[config.mk]
export PLATFORM = ihp-sg13g2
export DESIGN_NAME = dct_da_z5_engine
export DESIGN_NICKNAME = d
export VERILOG_FILES = /design/src/rtl/dct_da_pkg.sv /design/src/rtl/da_slice_fold.sv /design/src/rtl/dct_da_z5_engine.sv
export SDC_FILE = /design/constraint.sdc
export NUM_CORES = 1
export LEC_CHECK = 0
export BUFFER_PORTS_ARGS = -buffer_cell sg13g2_buf_1
export CORE_ASPECT_RATIO = 1.4
export CORE_MARGIN = 24
export CORE_UTILIZATION = 35
export CTS_BUF_LIST = sg13g2_buf_4 sg13g2_buf_8
export DETAILED_ROUTE_END_ITERATION = 7
export SLEW_MARGIN = 20
export SYNTH_ARGS = -nofsm -noshare
export SYNTH_HDL_FRONTEND = slang
export SYNTH_SLANG_ARGS = --single-unit
[constraint.sdc]
create_clock -name clk -period 7.8 [get_ports clk]
set_input_delay 1.17 -clock clk [delete_from_list [all_inputs] [get_ports clk]]
set_output_delay 1.17 -clock clk [all_outputs]
set_load 0.1 [all_outputs]
[src/rtl/dct_da_pkg.sv]
// dct_da_pkg: shared widths, state encoding and slice-counter sizing for the DA Z-row engines
package dct_da_pkg;
  localparam int IN_W      = 16;
  localparam int COEF_W    = 16;
  localparam int COEF_FRAC = 14;
  localparam int ACC_W     = COEF_W + IN_W + 2;
  localparam int K_W       = $clog2(IN_W);
  typedef enum logic [1:0] {IDLE, RUN, OFFS, DONE} state_e;
endpackage

[src/rtl/da_slice_fold.sv]
// da_slice_fold: maps a 4-bit DA slice onto the half-size offset-binary ROM via symmetry
module da_slice_fold (
  input  logic [3:0] slice,
  output logic [2:0] addr,
  output logic       neg
);
  // x0 bit set selects the mirrored half: complement the address and negate the word
  always_comb begin
    neg  = slice[0];
    addr = slice[0] ? ~{slice[1], slice[2], slice[3]} : {slice[1], slice[2], slice[3]};
  end
endmodule

[src/rtl/dct_da_z5_engine.sv]
// dct_da_z5_engine: bit-serial DA engine for DCT output Z5 (optional rounding via DA_ROUND_EN)
module dct_da_z5_engine
  import dct_da_pkg::*;
(
  input  logic                     clk,
  input  logic                     rst_n,
  input  logic                     in_valid,
  output logic                     in_ready,
  input  logic [IN_W-1:0]          x0,
  input  logic [IN_W-1:0]          x1,
  input  logic [IN_W-1:0]          x2,
  input  logic [IN_W-1:0]          x3,
  output logic                     rom_cs,
  output logic [2:0]               rom_addr,
  input  logic [COEF_W-1:0]        rom_data,
  output logic signed [ACC_W-1:0]  y,
  output logic                     out_valid,
  input  logic                     out_ready
);
  state_e                   state_q;
  logic                     sync_q;
  logic [K_W-1:0]           k_q;
  logic [IN_W-1:0]          x_q [4];
  logic signed [ACC_W-1:0]  acc_q, acc_d, rom_ext, f;
  logic [2:0]               f_addr;
  logic                     f_neg;
  logic                     out_valid_q;

  da_slice_fold u_fold (
    .slice({x_q[3][k_q], x_q[2][k_q], x_q[1][k_q], x_q[0][k_q]}),
    .addr (f_addr),
    .neg  (f_neg)
  );

  // ROM drive, folded slice value and Horner-style shift-accumulate (MSB slice carries negative weight)
  always_comb begin
    in_ready  = sync_q && state_q == IDLE;
    out_valid = out_valid_q;
    rom_cs    = state_q == RUN || state_q == OFFS;
    rom_addr  = state_q == RUN ? f_addr : 3'b000;
    rom_ext   = {{(ACC_W-COEF_W){rom_data[COEF_W-1]}}, rom_data};
    f         = f_neg ? -rom_ext : rom_ext;
    acc_d     = state_q == RUN  ? (k_q == K_W'(IN_W-1) ? -f : (acc_q <<< 1) + f) :
                state_q == OFFS ? acc_q + rom_ext : acc_q;
  end

`ifdef DA_ROUND_EN
  logic signed [ACC_W-1:0] rnd;
  // round half up to integer, saturate to 16 bits, present only while DONE
  always_comb begin
    rnd = (acc_q + (ACC_W'(1) <<< (COEF_FRAC-1))) >>> COEF_FRAC;
    y   = state_q != DONE        ? '0 :
          rnd > ACC_W'(32767)    ? ACC_W'(32767) :
          rnd < -ACC_W'(32768)   ? -ACC_W'(32768) : rnd;
  end
`else
  // full-precision Q.14 result, present only while DONE so partial sums never leak
  always_comb y = state_q == DONE ? acc_q : '0;
`endif

  // control FSM: reset sync, sample latch, slice countdown, result handshake
  always_ff @(posedge clk or negedge rst_n) begin
    if (!rst_n) begin
      state_q     <= IDLE;
      sync_q      <= 1'b0;
      k_q         <= '0;
      acc_q       <= '0;
      out_valid_q <= 1'b0;
      x_q         <= '{default: '0};
    end else begin
      sync_q <= 1'b1;
      acc_q  <= acc_d;
      case (state_q)
        IDLE: if (in_valid && in_ready) begin
          x_q     <= '{x0, x1, x2, x3};
          k_q     <= K_W'(IN_W-1);
          state_q <= RUN;
        end
        RUN: begin
          k_q <= k_q - 1'b1;
          if (k_q == '0) state_q <= OFFS;
        end
        OFFS: begin
          state_q     <= DONE;
          out_valid_q <= 1'b1;
        end
        DONE: if (out_ready) begin
          state_q     <= IDLE;
          out_valid_q <= 1'b0;
        end
        default: state_q <= IDLE;
      endcase
    end
  end
endmodule

==> implementation parameters, run 1 <==
Parameter                              Value

STA
  Maximum clock frequency    249 MHz
  Setup WS post-layout    3.78 ns
  Total count of hold-check failures in the final report    0
  Fin Setup TNS    0 ns
  Final setup skew    0.0102 ns
  Max-fanout violation count    1
  Final clock period utilization by the worst path    51.6%
  Worst Max-Slew Pin Slew    0.478 ns
  Unrepaired setup endpoints after global routing    no
  Post-layout min period    4.02 ns
  Setup-violating endpoint count in the final report    0
  Max-slew violation count    0
  Max-slew headroom at the worst pin    80.9%

Placement
  Routability congestion estimate    0.527
  Dpl cells    1477
  Detailed-placement wirelength estimate    39600 um
  Post-placement setup slack    3.60 ns
  Port-buffer cells    123

Setup path
  Crit path required time    7.90 ns
  Worst-path maximum fanout    8
  Worst setup path endpoint    acc_q[31]
  Worst Setup End Kind    register
  Logic depth of the worst register-to-register path    17
  Critical path startpoint category    input port
  CP Data Arrival Time    4.12 ns
  Crit path kind    input port to register
  Worst R2R End    acc_q[31]
  Worst setup path start    rom_data[0]
  Reg2reg start    k_q[0]
  Reg-to-reg slack, setup    3.95 ns

Route
  Routed wire per std cell    31.8 um
  Detailed-route wire length    47700 um
  Routed length on Metal2    24800 um
  Final routed DRC violation total    0
  Residual antenna-violating net count after detailed routing    0
  Initial DRC count    1051
  Wire length on Metal4    4270 um
  Metal3 routed wirelength    18600 um
  Total number of vias    10684
  Drt pass-1 iters    4
  Number of vias per cell    7.12

Layout
  Share of final-layout standard cells stronger than drive strength 1    2.20%
  Share of the core filled with cells in the final layout    37.5%
  Filler cell count    3431
  Post-layout instance count excluding filler cells    1500
  Number of nets in the layout    1580
  Sequential standard cell area    5190 um^2
  Area Growth Syn to Fin    5.94%
  Multi-input gate area    11600 um^2
  Inserted Diodes    0

Run status
  Failing checks    fanout limit
  Result of the run    finished with violations

Power and ir drop
  Power per unit of standard cell area    233 nW/um^2
  Worst supply voltage drop on vdd    6520 uV
  Leakage power figure    2090 nW

Logic synthesis
  Synthesized instance count    1351
  Average cell area after synthesis    13.6 um^2
  Synthesized Nets    1435
  Main flop type after synthesis    sg13g2_dfrbpq_1
  Number of synthesized register bits    106
  Combined area of all synthesized cells    18400 um^2
  Distinct cell type count after synthesis    39
  Warnings, synthesis    1
  Portion of the post-synthesis area used by sequential elements    28.2%

Floorplan
  Overall die area    77200 um^2
  Row count    71
  Tapcell Cnt    0
  Floorplan Core Area    51900 um^2
  Number of top-level pins    124
  Starting utilization of the core area    35.4%
  Die height    319 um
  Width of the chip    242 um

CTS
  Number of buffers on the longest clock path    2
  Number of levels in the clock H-tree    4
  Hold-fix buffers, CTS    0
  Buffer type at the clock tree root    sg13g2_buf_8
  Post-CTS Setup Bufs    0
  CTS tree    built
  Number of sinks on the clock net    106
  Source-to-sink clock delay at the later pin of the worst-skew pair    0.24 ns
  Cts bufs inserted    17
  Clock transition at the registers of the reported paths    0.03 ns
  Total of cells resized after clock tree synthesis    0

GRT
  First-pass GRT wire length    73000 um
  Leftover overflow at the end of global routing    0
  Overall global routing resource usage    8.10%
  Maximum number of pins on one net before global-route repair    17
  Via count of the first global-routing pass    10429
  Number of antenna violations at the first check in global routing    0

Run
  Max-Cap Viols    0

Hold path
  Class of the tightest hold or removal check    register to register
-- per-stage QoR --
step / instance area [um^2] / hold slack (ns) / total power, mW
6_report: 19500 / 0.315 / 4.54
5_1_grt: 19500 / 0.326 / 4.86
4_1_cts: 19500 / 0.318 / 4.52
3_5_place_dp: 19100 / 0.309 / 4.21
3_3_place_gp: 19100 / 0.307 / 4.17
2_1_floorplan: 18400 / 0.297 / 3.64
-- routing by layer --
metal / GRT usage [%] / share of wire [%] / vias to the layer above
Metal1: - / - / 5153
Metal2: 21.4 / 52 / 4982
Metal3: 11.2 / 39 / 545
Metal4: 0.909 / 8.9 / 4
Metal5: 0 / 0.034 / -
-- cell usage after synthesis (26+ instances only) --
library cell	n	share of area, %
sg13g2_nor2_1	101	4.0
sg13g2_buf_1	114	4.5
sg13g2_nand2b_1	26	1.3
sg13g2_a221oi_1	36	2.8
sg13g2_a22oi_1	50	2.9
sg13g2_o21ai_1	134	6.6
sg13g2_nand2_1	105	4.1
sg13g2_xnor2_1	81	6.4
sg13g2_nor3_1	54	2.7
sg13g2_nand3_1	53	2.6
sg13g2_mux2_1	95	9.4
sg13g2_and2_1	34	1.7
sg13g2_inv_1	47	1.4
sg13g2_dfrbpq_1	106	28
sg13g2_a21oi_1	81	4.0
-- cell families (layout without fill, tap and decap cells) --
| group | Yosys count | after routing | share of synthesized area, % |
|---|---|---|---|
| DFF | 106 | 106 | 28.2 |
| AOI/OAI and AO/OA | 325 | 325 | 18.1 |
| muxes | 106 | 106 | 11.7 |
| and+or+nand+nor | 526 | 526 | 26.1 |
| other | 1 | 1 | 0.0395 |
| xor gates and xnor gates | 93 | 93 | 7.34 |
| buffers and inverters | 194 | 343 | 8.58 |
-- where the power goes --
part | internal, mW | total (mW) | switching (mW)
Sequential | 1.13 | 1.28 | 0.150
Combinational | 1.14 | 2.96 | 1.83
Clock | 0.161 | 0.299 | 0.135
-- worst min-delay path by stage --
stage | start | endpoint | slack, ns | depth (start not counted)
finish | x_q[45] | x_q[45] | 0.32 | 1
global placement | x_q[36] | x_q[36] | 0.31 | 1
detailed placement | x_q[21] | x_q[21] | 0.31 | 1
floorplan | x_q[20] | x_q[20] | 0.30 | 1
CTS | x_q[21] | x_q[21] | 0.32 | 1
global route | x_q[21] | x_q[21] | 0.33 | 1
-- cell usage in the layout (no fill, tap or decap) --
cell	netlist	routed
sg13g2_nor3_2	6	6
sg13g2_a221oi_1	36	36
sg13g2_o21ai_1	134	134
sg13g2_mux2_1	95	95
sg13g2_nand2_1	105	105
sg13g2_nand2b_1	26	26
sg13g2_nor4_2	2	2
sg13g2_buf_1	114	272
sg13g2_a21oi_2	2	2
sg13g2_and3_1	13	13
sg13g2_nand4_1	20	20
sg13g2_nand3b_1	5	5
sg13g2_dfrbpq_1	106	106
sg13g2_a21o_1	22	22
sg13g2_tiehi	1	1
sg13g2_and4_1	8	8
sg13g2_nor3_1	54	54
sg13g2_and2_2	1	1
sg13g2_xnor2_1	81	81
sg13g2_nor2_2	3	3
sg13g2_inv_2	1	1
sg13g2_inv_1	47	53
sg13g2_xor2_1	12	12
sg13g2_and2_1	34	34
sg13g2_nor2b_2	1	1
sg13g2_nor2b_1	20	20
sg13g2_or3_1	19	19
sg13g2_buf_8	7	17
sg13g2_or2_1	22	22
sg13g2_nor2_1	101	101
sg13g2_mux4_1	11	11
sg13g2_nor4_1	21	21
sg13g2_or4_1	12	12
sg13g2_nand3_1	53	53
sg13g2_a21oi_1	81	81
sg13g2_a22oi_1	50	50
-- worst max-delay path, stage by stage --
cell and delay (ns):
sg13g2_buf_1 0.10, sg13g2_or4_1 0.31, sg13g2_buf_1 0.22, sg13g2_nor4_2 0.34, sg13g2_and2_2 0.20, sg13g2_a21oi_2 0.06
sg13g2_xnor2_1 0.25, sg13g2_xnor2_1 0.24, sg13g2_or3_1 0.14, sg13g2_nor3_1 0.05, sg13g2_nor3_2 0.24, sg13g2_buf_1 0.23
sg13g2_nand3_1 0.18, sg13g2_o21ai_1 0.13, sg13g2_o21ai_1 0.08, sg13g2_a221oi_1 0.16
-- registers in the layout (all words and copies together), names as in the netlist --
signal,count
acc_q,34
k_q,4
out_valid,1
state_q,2
sync_q,1
x_q,64
-- final cells by class --
| cell class | instances | share of cell area (%) |
|---|---|---|
| flip-flops and latches | 106 | 26.7 |
| clock inverters | 6 | 0.168 |
| clock buffers | 17 | 2.06 |
| inverters | 48 | 1.35 |
| multi-input cells | 1050 | 59.6 |
| tie cells | 1 | 0.0372 |
| repair buffers | 272 | 10.1 |
No activity file was read; power rests on OpenSTA's default activity.
==> run 2, diff against run 1 <==
==> constraint.sdc (replaced) <==
create_clock -name clk -period 3.55 [get_ports clk]
set_input_delay 0.5325 -clock clk [delete_from_list [all_inputs] [get_ports clk]]
set_output_delay 0.5325 -clock clk [all_outputs]
set_load 0.1 [all_outputs]
==> run 2 against run 1 <==
  * The flow still finishes with violations (fanout limit)
  * Register-to-register slack got worse by 3.6 ns
  * Sequential share of layout area decreased by 0.089 points
  * First-iteration DRC count decreased by 19%
  * Clock power increased by 120%
  * Sequential cell count unchanged
  * Clock skew increased by 0.0015 ns
  * Final area increased by 0.34%
  * Count of clock-buffer cells in the layout unchanged
  * Non-clock buffer count increased by 6
  * Core utilization increased by 0.13 points
  * Hold slack improved by 0.0015 ns
  * Routed wire length increased by 0.86%
==> implementation parameters, run 2 (synthesized netlist as in run 1, its figures left out) <==
Parameter                              Value

Run status
  Result of the run    finished with violations
  Failing checks    fanout limit

CTS
  Buffer type at the clock tree root    sg13g2_buf_8
  Number of buffers on the longest clock path    2 (unchanged)
  Source-to-sink clock delay at the later pin of the worst-skew pair    0.24 ns (about the same)
  Total of cells resized after clock tree synthesis    0 (unchanged)
  Post-CTS Setup Bufs    0 (unchanged)
  Number of levels in the clock H-tree    4 (unchanged)
  Number of sinks on the clock net    106 (unchanged)
  Cts bufs inserted    17 (unchanged)
  CTS tree    built
  Hold-fix buffers, CTS    0 (unchanged)
  Clock transition at the registers of the reported paths    0.03 ns (about the same)

Route
  Number of vias per cell    7.13 (about the same)
  Final routed DRC violation total    0 (unchanged)
  Drt pass-1 iters    5 (+1)
  Total number of vias    10734 (+0.47%)
  Routed wire per std cell    31.9 um (+0.46%)
  Detailed-route wire length    48100 um (+0.86%)
  Residual antenna-violating net count after detailed routing    0 (unchanged)
  Initial DRC count    852 (-19%)

Setup path
  Worst-path maximum fanout    8 (unchanged)
  Worst Setup End Kind    register
  Crit path required time    3.65 ns (-4.25 ns)
  Worst R2R End    acc_q[28]
  Reg-to-reg slack, setup    0.30 ns (-3.65 ns)
  Logic depth of the worst register-to-register path    16 (-1)
  Critical path startpoint category    register
  Crit path kind    register to register
  CP Data Arrival Time    3.35 ns (-0.77 ns)
  Reg2reg start    k_q[2]

GRT
  Via count of the first global-routing pass    10284 (-1.4%)
  Leftover overflow at the end of global routing    0 (unchanged)
  Overall global routing resource usage    8.08% (-0.022 points)
  Maximum number of pins on one net before global-route repair    17 (unchanged)
  Number of antenna violations at the first check in global routing    0 (unchanged)
  First-pass GRT wire length    72700 um (-0.32%)

STA
  Post-layout min period    3.25 ns
  Total count of hold-check failures in the final report    0 (unchanged)
  Worst Max-Slew Pin Slew    0.460 ns (-0.0179 ns)
  Final setup skew    0.0117 ns (+0.00154 ns)
  Max-slew violation count    0 (unchanged)
  Max-fanout violation count    1 (unchanged)
  Setup-violating endpoint count in the final report    0 (unchanged)
  Maximum clock frequency    308 MHz
  Fin Setup TNS    0 ns (unchanged)
  Final clock period utilization by the worst path    91.5%
  Setup WS post-layout    0.303 ns (-3.47 ns)
  Worst hold slack    0.317 ns (+0.00155 ns)
  Unrepaired setup endpoints after global routing    no
  Max-slew headroom at the worst pin    81.7% (+0.72 points)

Placement
  Post-placement setup slack    0.273 ns (-3.33 ns)
  Dpl cells    1483 (+0.41%)
  Standard cell area after detailed placement    19100 um^2 (+0.34%)
  Detailed-placement wirelength estimate    39800 um (+0.52%)
  Port-buffer cells    123 (unchanged)
  Routability congestion estimate    0.520 (-1.2%)

Layout
  Share of final-layout standard cells stronger than drive strength 1    2.99% (+0.79 points)
  Filler cell count    3426 (-0.15%)
  Most used cells in the layout excluding fill and tap cells    sg13g2_buf_1 (266), sg13g2_o21ai_1 (134), sg13g2_dfrbpq_1 (106), sg13g2_nand2_1 (105), sg13g2_nor2_1 (101)
  Biggest registers after layout    x_q (64), acc_q (34), k_q (4)
  Most common library cell in the layout ignoring fill and taps    sg13g2_buf_1
  Area Growth Syn to Fin    6.29%
  Max reg flops    64 (unchanged)
  Number of nets in the layout    1586 (+0.38%)
  Inserted Diodes    0 (unchanged)
  Area of all placed cells without fillers    19600 um^2 (+0.34%)
  Register with the most flip-flops    x_q
  Post-layout instance count excluding filler cells    1506 (+0.40%)

Floorplan
  Overall die area    77200 um^2 (unchanged)
  Width of the chip    242 um (unchanged)
  Starting utilization of the core area    35.4% (unchanged)
  Die height    319 um (unchanged)
  Number of top-level pins    124 (unchanged)
  Floorplan Core Area    51900 um^2 (unchanged)
  Tapcell Cnt    0 (unchanged)
  Row count    71 (unchanged)

Power and ir drop
  Worst supply voltage drop on vdd    24700 uV (+280%)
  Power per unit of standard cell area    511 nW/um^2 (+120%)
  Leakage power figure    2090 nW (-0.17%)

Hold path
  Worst hold stages    1 (unchanged)
  Min-Delay Startpoint    x_q[7]
  Class of the tightest hold or removal check    register to register
  Destination of the worst hold path    x_q[7]

Run
  Max-Cap Viols    0 (unchanged)
==> run 2: cell types whose count changed in the layout (fill, tap and decap cells not counted) <==
cell	delta
sg13g2_buf_1	-6
sg13g2_buf_2	+12
==> run 2: report_power, final <==
part           internal [mW]  switching (mW)
Clock                  0.355           0.314
Combinational           2.53            3.96
Sequential              2.47           0.354
==> run 2: final cells by class <==
type | instances | area (um^2) | share of cell area [%]
Sequential cell | 106 | 5190 | 26.6
Tie cell | 1 | 7.26 | 0.0371
Clock buffer | 17 | 401 | 2.05
Inverter | 48 | 263 | 1.35
Timing Repair Buffer | 278 | 2040 | 10.4
Multi-Input combinational cell | 1050 | 11600 | 59.4
Clock inverter | 6 | 32.7 | 0.167
==> run 2: how the worst max path moves through the flow <==
stage           startpoint  slack, ns        end  depth (start not counted)
2_1_floorplan  rom_data[1]       0.81  acc_q[29]                         18
3_3_place_gp   rom_data[0]       0.34  acc_q[27]                         15
3_5_place_dp   rom_data[0]       0.27  acc_q[30]                         16
4_1_cts             k_q[2]       0.38  acc_q[28]                         16
5_1_grt             k_q[2]       0.09  acc_q[22]                         17
6_report            k_q[2]       0.30  acc_q[28]                         16
==> run 2: metal layers <==
metal | track usage [%] | up-vias | wire length (um)
Metal2 | 21.5 | 5040 | 24800
Metal4 | 0.580 | 9 | 4080
Metal1 | - | 5174 | -
Metal3 | 11.3 | 511 | 19200
Metal5 | 0 | - | 24
==> run 2: stage by stage <==
stage / power (mW) / utilization (%)
6_report: 9.99 / 37.7
5_1_grt: 10.7 / 37.7
4_1_cts: 9.96 / 37.7
3_5_place_dp: 9.27 / 36.8
3_3_place_gp: 9.19 / 36.8
2_1_floorplan: 7.99 / -
==> run 2: worst max-delay path, stage by stage, from the launching register on <==
cell and delay, ns:
sg13g2_dfrbpq_1 0.28, sg13g2_buf_1 0.24, sg13g2_and2_1 0.16, sg13g2_a22oi_1 0.21, sg13g2_a21o_1 0.27, sg13g2_buf_1 0.18
sg13g2_a221oi_1 0.25, sg13g2_nor2_1 0.09, sg13g2_a221oi_1 0.30, sg13g2_nor3_2 0.14, sg13g2_o21ai_1 0.16, sg13g2_or3_1 0.19
sg13g2_buf_1 0.17, sg13g2_nand3_1 0.14, sg13g2_o21ai_1 0.14, sg13g2_xnor2_1 0.08, sg13g2_o21ai_1 0.10
==> run 3, diff against run 2 <==
==> constraint.sdc (replaced) <==
create_clock -name clk -period 3.3 [get_ports clk]
set_input_delay 0.495 -clock clk [delete_from_list [all_inputs] [get_ports clk]]
set_output_delay 0.495 -clock clk [all_outputs]
set_load 0.1 [all_outputs]
==> run 3 against run 2 <==
  * Clock power up 5.8%
  * First-iteration DRC count decreased by 8.8%
  * Via count shrank 0.38%
  * Core utilization is 0.19 points higher
  * Critical endpoint is now acc_q[32]
  * The run still ends with fanout limit unresolved
  * Clock skew grew 0.0018 ns
  * Die area did not move
  * Final area rose by 0.51%
  * Critical path depth did not move
==> implementation parameters, run 3 (synthesized netlist as in run 1, its figures left out) <==
Parameter                              Value

Run status
  Result of the run    finished with violations
  Failing checks    fanout limit

Route
  Residual antenna-violating net count after detailed routing    0 (unchanged)
  Initial DRC count    777 (-8.8%)
  Number of vias per cell    7.04 (-1.2%)
  Total number of vias    10693 (-0.38%)
  Drt pass-1 iters    5 (unchanged)
  Routed wire per std cell    31.6 um (-1.1%)
  Final routed DRC violation total    0 (unchanged)
  Detailed-route wire length    48000 um (-0.30%)

STA
  Total count of hold-check failures in the final report    0 (unchanged)
  Unrepaired setup endpoints after global routing    no
  Setup-violating endpoint count in the final report    0 (unchanged)
  Max-fanout violation count    1 (unchanged)
  Post-layout min period    3.02 ns (-0.225 ns)
  Fin Setup TNS    0 ns (unchanged)
  Max-slew headroom at the worst pin    79.1% (-2.5 points)
  Final setup skew    0.0135 ns (+0.00180 ns)
  Final clock period utilization by the worst path    91.6% (+0.11 points)
  Worst Max-Slew Pin Slew    0.523 ns (+0.0633 ns)
  Max-slew violation count    0 (unchanged)
  Maximum clock frequency    331 MHz (+7.4%)

Power and ir drop
  Worst supply voltage drop on vdd    56300 uV (+130%)
  Combinational fraction of design power    65.4% (+0.4 points)
  Leakage power figure    2080 nW (-0.11%)
  Net switching power figure    5.02 mW (+8.4%)
  Switching share of power    46.4% (about the same)
  Total design power    10.8 mW (+8.4%)
  Proportion of power drawn by flip-flops and latches    28.0% (-0.3 points)
  Internal Power    5.80 mW (+8.3%)
  Portion of total power attributed to the clock network    6.6% (about the same)
  Power per unit of standard cell area    551 nW/um^2 (+7.8%)

Layout
  Register with the most flip-flops    x_q
  Filler cell count    3416 (-0.29%)
  Area Growth Syn to Fin    6.84%
  Most used cells in the layout excluding fill and tap cells    sg13g2_buf_1 (279), sg13g2_o21ai_1 (134), sg13g2_dfrbpq_1 (106), sg13g2_nand2_1 (105), sg13g2_nor2_1 (101)
  Number of nets in the layout    1598 (+0.76%)
  Inserted Diodes    0 (unchanged)
  Max reg flops    64 (unchanged)
  Biggest registers after layout    x_q (64), acc_q (34), k_q (4)
  Share of final-layout standard cells stronger than drive strength 1    3.03% (+0.042 points)
  Most common library cell in the layout ignoring fill and taps    sg13g2_buf_1
  Area of all placed cells without fillers    19700 um^2 (+0.51%)

Setup path
  Worst-path maximum fanout    8 (unchanged)
  Crit path required time    3.39 ns (-0.26 ns)
  Worst Setup End Kind    register
  CP Data Arrival Time    3.11 ns (-0.24 ns)
  Crit path kind    register to register
  Critical path startpoint category    register
  Reg2reg start    k_q[2]
  Reg-to-reg slack, setup    0.28 ns (-0.02 ns)
  Worst setup path start    k_q[2]

CTS
  Cts bufs inserted    17 (unchanged)
  Number of sinks on the clock net    106 (unchanged)
  Number of buffers on the longest clock path    2 (unchanged)
  CTS tree    built
  Clock transition at the registers of the reported paths    0.04 ns (about the same)
  Hold-fix buffers, CTS    0 (unchanged)
  Source-to-sink clock delay at the later pin of the worst-skew pair    0.24 ns (about the same)
  Number of levels in the clock H-tree    4 (unchanged)
  Buffer type at the clock tree root    sg13g2_buf_8

GRT
  Via count of the first global-routing pass    10299 (+0.15%)
  Leftover overflow at the end of global routing    0 (unchanged)
  Overall global routing resource usage    8.11% (+0.035 points)
  Number of antenna violations at the first check in global routing    0 (unchanged)
  Maximum number of pins on one net before global-route repair    17 (unchanged)
  First-pass GRT wire length    72700 um (about the same)

Placement
  Detailed-placement wirelength estimate    39700 um (-0.23%)
  Port-buffer cells    123 (unchanged)
  Standard cell area after detailed placement    19200 um^2 (+0.34%)
  Routability congestion estimate    0.527 (+1.2%)

Floorplan
  Die height    319 um (unchanged)
  Row count    71 (unchanged)
  Floorplan Core Area    51900 um^2 (unchanged)
  Starting utilization of the core area    35.4% (unchanged)
  Width of the chip    242 um (unchanged)
  Number of top-level pins    124 (unchanged)
  Overall die area    77200 um^2 (unchanged)
  Tapcell Cnt    0 (unchanged)

Hold path
  Min-Delay Startpoint    x_q[36]
  Class of the tightest hold or removal check    register to register

Run
  Max-Cap Viols    0 (unchanged)
run 3: cell types whose count changed in the layout (fill, tap and decap cells not counted), sizes merged:
cell	previous run	this run
buf	295	307
run 3: critical path, stage by stage, from the launching register on:
cell and delay [ns]:
sg13g2_dfrbpq_1 0.28, sg13g2_buf_2 0.14, sg13g2_mux4_1 0.24, sg13g2_nor2_2 0.18
sg13g2_or3_2 0.23, sg13g2_a21o_1 0.17, sg13g2_xor2_1 0.26, sg13g2_a21oi_1 0.16
sg13g2_nor3_2 0.19, sg13g2_o21ai_1 0.13, sg13g2_nor3_2 0.14, sg13g2_buf_2 0.18
sg13g2_buf_1 0.11, sg13g2_nand4_1 0.12, sg13g2_a21oi_1 0.11, sg13g2_o21ai_1 0.08
sg13g2_a221oi_1 0.14
run 3: cell type report:
| type | count | area (um^2) | area share [%] |
|---|---|---|---|
| Inverter | 48 | 263 | 1.34 |
| Sequential cell | 106 | 5190 | 26.4 |
| Clock buffer | 17 | 401 | 2.04 |
| Clock inverter | 6 | 32.7 | 0.166 |
| Tie cell | 1 | 7.26 | 0.0369 |
| Multi-Input combinational cell | 1050 | 11600 | 59.1 |
| Timing Repair Buffer | 290 | 2140 | 10.9 |
run 3: worst paths after layout:
check,to,cells after the start
worst max-delay path,acc_q[32],16
worst min-delay path,x_q[36],1
worst max register to register,acc_q[32],16
worst min register to register,x_q[36],1
max in group asynchronous,x_q[54],4
min in group asynchronous,out_valid,1
run 3: routing by layer:
| layer | GRT usage (%) | wire length (um) | vias to the layer above | part of all wire, % |
|---|---|---|---|---|
| Metal5 | 0 | 24 | - | 0.050 |
| Metal4 | 0.959 | 4560 | 4 | 9.5 |
| Metal3 | 11.4 | 18900 | 539 | 39 |
| Metal2 | 21.2 | 24500 | 4944 | 51 |
| Metal1 | - | - | 5206 | - |
run 3: power by group through the flow:
stage	sequential [mW]	clock (mW)	combinational, mW
2_1_floorplan	2.81	0	5.78
3_3_place_gp	3.04	0	6.92
3_5_place_dp	3.05	0	6.99
4_1_cts	3.04	0.723	7.02
5_1_grt	3.10	0.769	7.74
6_report	3.03	0.710	7.08
run 3: stage by stage:
step                      cells  utilization [%]  setup slack, ns  hold slack [ns]
after global placement     1491             36.9            0.231            0.307
after floorplan            1351                -            0.599            0.297
after detailed placement   1491             36.9            0.147            0.308
after global routing       1518             37.8           0.0169            0.328
final                      1518             37.8            0.278            0.314
after CTS                  1514             37.8            0.242            0.318
run 3: timing repair:
| item | in CTS | in global routing |
|---|---|---|
| resized for setup | 0 | 2 |
| endpoints found under the hold margin | 0 | 0 |
| setup buffers | 0 | 4 |
| endpoints found under the setup margin | 0 | 3 |
